[src/rtl/fetch_stage_if.sv]
// Instruction-memory request/response bundle between fetch_stage and the instruction memory.
interface fetch_stage_if;
   logic        imem_req;
   logic [15:0] imem_addr;
   logic [15:0] imem_data;
   logic        imem_valid;

   modport master (
      output imem_req,
      output imem_addr,
      input  imem_data,
      input  imem_valid
   );

   modport slave (
      input  imem_req,
      input  imem_addr,
      output imem_data,
      output imem_valid
   );
endinterface

[src/rtl/fetch_stage.sv]
// Instruction-fetch stage: owns the PC, issues imem requests and fills the IF/ID register.
// Optional performance counters are enabled by defining FETCH_PERF_CNT_EN.
module fetch_stage #(
   parameter logic [15:0] RESET_PC   = 16'h0000,
   parameter logic [3:0]  HLT_OPCODE = 4'hF
) (
   input  logic        clk,
   input  logic        rst_n,
   input  logic [15:0] pc_next,
   input  logic        stall,
   input  logic        flush,
   input  logic [15:0] redirect_pc,
   fetch_stage_if.master imem,
   output logic [15:0] pc,
   output logic [15:0] fetch_instr,
   output logic        if_id_valid,
   output logic [15:0] if_id_instr,
   output logic [15:0] if_id_pc,
`ifdef FETCH_PERF_CNT_EN
   output logic [15:0] stall_cycles,
   output logic [15:0] flush_count,
`endif
   output logic        halted
);

   typedef enum logic [1:0] {
      FETCH  = 2'd0,
      HOLD   = 2'd1,
      HALTED = 2'd2
   } state_t;

   state_t      state_q, state_d;
   logic [15:0] pc_q, pc_d;
   logic        if_id_valid_q, if_id_valid_d;
   logic [15:0] if_id_instr_q, if_id_instr_d;
   logic [15:0] if_id_pc_q, if_id_pc_d;
   logic        halted_q, halted_d;
   logic        discard_q, discard_d;
   logic [15:0] buffer_q, buffer_d;

   logic        adv_en;
   logic [15:0] adv_word;

   always_ff @(posedge clk or negedge rst_n) begin
      if (!rst_n) begin
         state_q       <= FETCH;
         pc_q          <= RESET_PC;
         if_id_valid_q <= 1'b0;
         if_id_instr_q <= 16'h0000;
         if_id_pc_q    <= 16'h0000;
         halted_q      <= 1'b0;
         discard_q     <= 1'b0;
         buffer_q      <= 16'h0000;
      end else begin
         state_q       <= state_d;
         pc_q          <= pc_d;
         if_id_valid_q <= if_id_valid_d;
         if_id_instr_q <= if_id_instr_d;
         if_id_pc_q    <= if_id_pc_d;
         halted_q      <= halted_d;
         discard_q     <= discard_d;
         buffer_q      <= buffer_d;
      end
   end

   always_comb begin
      state_d       = state_q;
      pc_d          = pc_q;
      if_id_valid_d = if_id_valid_q;
      if_id_instr_d = if_id_instr_q;
      if_id_pc_d    = if_id_pc_q;
      halted_d      = halted_q;
      discard_d     = discard_q;
      buffer_d      = buffer_q;
      adv_en        = 1'b0;
      adv_word      = imem.imem_data;

      unique case (state_q)
         FETCH: begin
            if (imem.imem_valid) begin
               if (discard_q) begin
                  discard_d = 1'b0;
               end else if (stall) begin
                  buffer_d = imem.imem_data;
                  state_d  = HOLD;
               end else begin
                  adv_en = 1'b1;
               end
            end
         end
         HOLD: begin
            if (!stall) begin
               adv_en   = 1'b1;
               adv_word = buffer_q;
               state_d  = FETCH;
            end
         end
         HALTED: begin
            if (!stall) begin
               if_id_valid_d = 1'b0;
            end
         end
         default: state_d = FETCH;
      endcase

      // A HLT word enters IF/ID but freezes the PC instead of taking pc_next.
      if (adv_en) begin
         if_id_valid_d = 1'b1;
         if_id_instr_d = adv_word;
         if_id_pc_d    = pc_q;
         if (adv_word[15:12] == HLT_OPCODE) begin
            state_d  = HALTED;
            halted_d = 1'b1;
         end else begin
            pc_d = pc_next;
         end
      end

      // Redirect overrides everything; an in-flight response must be thrown away when it lands.
      if (flush) begin
         if_id_valid_d = 1'b0;
         pc_d          = redirect_pc;
         state_d       = FETCH;
         halted_d      = 1'b0;
         buffer_d      = 16'h0000;
         discard_d     = (state_q == FETCH) && !imem.imem_valid;
      end
   end

   assign imem.imem_req  = rst_n && (state_q == FETCH);
   assign imem.imem_addr = pc_q;
   assign pc             = pc_q;
   assign fetch_instr    = imem.imem_valid ? imem.imem_data : buffer_q;
   assign if_id_valid    = if_id_valid_q;
   assign if_id_instr    = if_id_instr_q;
   assign if_id_pc       = if_id_pc_q;
   assign halted         = halted_q;

`ifdef FETCH_PERF_CNT_EN
   logic [15:0] stall_cycles_q, stall_cycles_d;
   logic [15:0] flush_count_q, flush_count_d;

   always_ff @(posedge clk or negedge rst_n) begin
      if (!rst_n) begin
         stall_cycles_q <= 16'h0000;
         flush_count_q  <= 16'h0000;
      end else begin
         stall_cycles_q <= stall_cycles_d;
         flush_count_q  <= flush_count_d;
      end
   end

   // Both counters saturate rather than wrap.
   always_comb begin
      stall_cycles_d = stall_cycles_q;
      flush_count_d  = flush_count_q;
      if (((state_q == HOLD) || (stall && if_id_valid_q)) && (stall_cycles_q != 16'hFFFF)) begin
         stall_cycles_d = stall_cycles_q + 16'd1;
      end
      if (flush && (flush_count_q != 16'hFFFF)) begin
         flush_count_d = flush_count_q + 16'd1;
      end
   end

   assign stall_cycles = stall_cycles_q;
   assign flush_count  = flush_count_q;
`endif

endmodule
[src/flat_wrapper.sv]
// flat-port wrapper written by rule: the top's interface ports become plain ports
module fetch_stage_flat 
#(
   parameter logic [15:0] RESET_PC   = 16'h0000,
   parameter logic [3:0]  HLT_OPCODE = 4'hF
)
  (clk, rst_n, pc_next, stall, flush, redirect_pc, pc, fetch_instr, if_id_valid, if_id_instr, if_id_pc, halted, imem_imem_req, imem_imem_addr, imem_imem_data, imem_imem_valid);
  fetch_stage_if imem_i ();
  input  logic clk;
  input  logic rst_n;
  input  logic [15:0] pc_next;
  input  logic stall;
  input  logic flush;
  input  logic [15:0] redirect_pc;
  output logic [15:0] pc;
  output logic [15:0] fetch_instr;
  output logic if_id_valid;
  output logic [15:0] if_id_instr;
  output logic [15:0] if_id_pc;
  output logic halted;
  output wire logic [$bits(imem_i.imem_req)-1:0] imem_imem_req;
  output wire logic [$bits(imem_i.imem_addr)-1:0] imem_imem_addr;
  input wire logic [$bits(imem_i.imem_data)-1:0] imem_imem_data;
  input wire logic [$bits(imem_i.imem_valid)-1:0] imem_imem_valid;
  assign imem_imem_req = imem_i.imem_req;
  assign imem_imem_addr = imem_i.imem_addr;
  assign imem_i.imem_data = imem_imem_data;
  assign imem_i.imem_valid = imem_imem_valid;
  fetch_stage #(.RESET_PC(RESET_PC), .HLT_OPCODE(HLT_OPCODE)) u_core (.clk(clk), .rst_n(rst_n), .pc_next(pc_next), .stall(stall), .flush(flush), .redirect_pc(redirect_pc), .imem(imem_i), .pc(pc), .fetch_instr(fetch_instr), .if_id_valid(if_id_valid), .if_id_instr(if_id_instr), .if_id_pc(if_id_pc), .halted(halted));
endmodule
[config.mk]
export PLATFORM = asap7
export DESIGN_NAME = fetch_stage_flat
export DESIGN_NICKNAME = d
export VERILOG_FILES = /design/src/rtl/fetch_stage_if.sv /design/src/rtl/fetch_stage.sv /design/src/flat_wrapper.sv
export SDC_FILE = /design/constraint.sdc
export NUM_CORES = 1
export LEC_CHECK = 0
export BUFFER_PORTS_ARGS = -buffer_cell BUFx4_ASAP7_75t_R
export CAP_MARGIN = 20
export CORE_MARGIN = 1
export CORE_UTILIZATION = 30
export CORNER = BC
export CTS_BUF_LIST = BUFx4_ASAP7_75t_R
export CTS_CLUSTER_DIAMETER = 20
export DETAILED_ROUTE_END_ITERATION = 12
export MAX_ROUTING_LAYER = M5
export PLACE_DENSITY = 0.62
export SKIP_CTS_REPAIR_TIMING = 1
export SYNTH_ARGS = -nofsm -noshare
export SYNTH_HDL_FRONTEND = slang
export SYNTH_SLANG_ARGS = --single-unit
[constraint.sdc]
# times in ps, capacitances in fF
create_clock -name clk -period 190 [get_ports clk]
set_input_delay 28.5 -clock clk [delete_from_list [all_inputs] [get_ports clk]]
set_output_delay 28.5 -clock clk [all_outputs]
set_load 2 [all_outputs]
==> results.yml <==
run_status:
  status: "finished, violations left"
  violations: "setup timing"
grt:
  grt_pass1_wl_mm: 2.20
  grt_max_degree: 70
  grt_usage_pct: 9.15
  grt_pass1_vias: 4262
  gr-total-overflow: 0
die:
  dieArea_um2: 248
  core_um2: 184
  die_y_um: 15.7
  die_w_um: 15.7
  pin_count: 136
  initial_core_util_pct: 30.7
  rows: 50
place:
  dp_hpwl_mm: 1.06
  dp_cells: 674
  pre_cts_ws_ps: 4.03
  port_buffers: 135
  finalWeightedCongestion: 0.594
layout:
  finalNonFillerCells: 702
  syn2layout_area_growth_pct: 38.0
  layout.nets: 650
  final_util_pct: 42.4
  filler_cell_count: 963
  drive_gt1_share_pct: 41.7
  n_antenna_cell: 0
setup_path:
  critPathMostFrequentCell: "BUFx6f"
  worst-setup-path-type: "flip-flop to output pin"
  critPathBufInv: 3
  critPathArrivalTime_ps: 164
  crit_path_start_kind: "flip-flop"
  worstPathRequired_ps: 162
  r2r-end: "u_core.imem.imem_addr[9]$_DFFE_PN0P_"
  slowest_delay_ps: 47
  cp_max_fo: 8
  critical-path-slowest-cell: "DFFASRHQNx1"
  worstReg2RegStart: "u_core.state_q[1]$_DFF_PN0_"
  ff2ff_path_depth: 6
  crit_family: "flip-flops"
  path_cells: "BUFx6f > BUFx12f > AND3x4 > BUFx6f"
  startpoint: "u_core.state_q[1]$_DFF_PN0_"
  crit_path_end_kind: "output pin"
  r2r_setup_slack_ps: 5
timing:
  timing.hold.ws_ps: 5.59
  min_period_ps: 193
  relSlewSlack_pct: 43.0
  rsz0062_at_grt: "yes"
  fin_skew_ps: 2.93
  worst_pin_slew_ps: 183
  max_freq_mhz: 5190
  setup_viol: 1
  worst_slack_ps: -2.76
  fin_crit_sh_pct: 101
  final_max_slew_viol_count: 0
  hold_violations: 0
logic_synthesis:
  synth_area_per_cell_um2: 0.143
  ys_seq_area_share_pct: 46.2
  synthCells: 395
  ys_ff_latch: 69
  synth-main-ff-cell: "DFFASRHQNx1"
  synthDistinctLibCells: 29
  synth.cell_area_um2: 56.6
  yosysWarnings: 1
  async_flop_share_pct: 100
hold_path:
  whs_path_depth: 2
  min_from: "imem_imem_data[8]"
  min_to: "u_core.buffer_q[8]$_DFFE_PN0P_"
  hold_class: "primary input to flip-flop"
cts:
  cts-htree-levels: 3
  clockBufferDepth: 2
  numCtsBuffers: 9
  clk_latency_ps: 47
  cts_tree: "done"
  root_buffer: "BUFx4"
  path_clk_slew_ps: 18
  cts_sinks: 69
detailed_routing:
  wl_mm: 1.42
  routed-via-count: 4556
  wl_m2_um: 500
  vias_per_cell: 6.49
  m4WireLength_um: 120
  dr.pass1.iters: 4
  drc: 0
  wire_per_inst_um: 2.03
  drtIter0Drc: 73
  ant_nets: 0
  m3_length_um: 700
power_and_ir_drop:
  p_leak_nw: 40.4
  peakVddDrop_v: 0.00408
  cellPowerDensity_mw_per_mm2: 19700
flow_run:
  drv_cap: 0
[layout make-up]
class | count | area [um^2] | share of cell area [%]
sequential | 69 | 26.2 | 33.5
tap | 100 | 2.92 | 3.73
timing repair buffer | 171 | 17.6 | 22.6
clock inverter | 7 | 0.510 | 0.653
multi-input combinational | 205 | 23.8 | 30.5
clock buffer | 9 | 0.919 | 1.18
inverter | 72 | 3.18 | 4.07
tie | 69 | 3.02 | 3.86
[cell usage after synthesis, types with 2 or more instances]
| cell type | count | area, um^2 |
|---|---|---|
| AND3x1 | 3 | 0.262 |
| AND4x1 | 2 | 0.204 |
| AO21x1 | 28 | 2.45 |
| AO22x1 | 12 | 1.57 |
| AO32x1 | 13 | 1.52 |
| AOI21x1 | 6 | 0.700 |
| BUFx2 | 43 | 3.13 |
| BUFx3 | 4 | 0.350 |
| DFFASRHQNx1 | 69 | 26.2 |
| INVx1 | 71 | 3.11 |
| NAND2x1 | 40 | 3.50 |
| NOR2x1 | 18 | 1.57 |
| OA211x2 | 22 | 2.57 |
| OA21x2 | 16 | 1.63 |
| OA221x2 | 16 | 3.73 |
| OR4x1 | 4 | 0.408 |
| OR5x1 | 16 | 1.87 |
[sequential cells by signal, summed over array words and instances, names as in the netlist]
register	flops
u_core.if_id_valid	1
u_core.if_id_instr	16
u_core.if_id_pc	16
u_core.halted	1
u_core.state_q	2
u_core.discard_q	1
u_core.buffer_q	16
u_core.imem.imem_addr	16
[routing by layer]
metal / global-route usage (%) / vias up / share of wire (%)
M2: 14.9 / 2474 / 35
M4: 2.06 / 105 / 8.4
M3: 13.8 / 295 / 49
M5: 3.82 / 0 / 7.1
M6: - / 0 / 0
M1: - / 1682 / -
M7: - / - / 0
[how the worst max path moves through the flow]
stage	endpoint	slack, ps	depth (start not counted)
finish	imem_imem_req	-3	4
global route	imem_imem_req	-9	4
CTS	imem_imem_req	-16	4
detailed placement	u_core.imem.imem_addr[4]$_DFFE_PN0P_	4	4
global placement	u_core.imem.imem_addr[2]$_DFFE_PN0P_	6	4
floorplan	u_core.if_id_pc[10]$_DFFE_PN0P_	4	5
[logic make-up after synthesis]
family	synth area share (%)
AND/OR/NAND/NOR	15.1
flip-flops	46.2
other	0.0773
buffers and inverters	12.0
AO/OA/AOI/OAI	26.6
[cell usage in the layout (no fill, tap or decap), types with 2 or more instances in the layout]
cell         synthesis  layout
BUFx4                0     143
INVx1               71      71
DFFASRHQNx1         69      69
TIEHIx1              1      69
NAND2x1             40      39
AO21x1              28      28
BUFx3                4      26
OA211x2             22      22
NOR2x1              18      18
OR5x1               16      16
OA221x2             16      16
OA21x2              16      16
AO32x1              13      13
AO22x1              12      12
BUFx6f               0       9
AOI21x1              6       6
OR4x1                4       4
INVx3                1       3
INVx2                0       3
AND4x1               2       2
AND3x1               3       2
[report_power, final]
| part | switching [mW] | internal [mW] |
|---|---|---|
| clock | 0.209 | 0.131 |
| sequential | 0.0475 | 0.553 |
| combinational | 0.269 | 0.328 |
| total | 0.526 | 1.01 |
[through the flow]
step	TNS, ps	cell area [um^2]	power [mW]
global route	-10.3	78.1	1.60
detailed placement	0	75.2	1.20
CTS	-16.4	76.6	1.54
finish	-2.76	78.1	1.54
global placement	0	75.2	1.20
floorplan	0	59.6	0.946
Note: power is estimated with default switching activity, not from simulation.
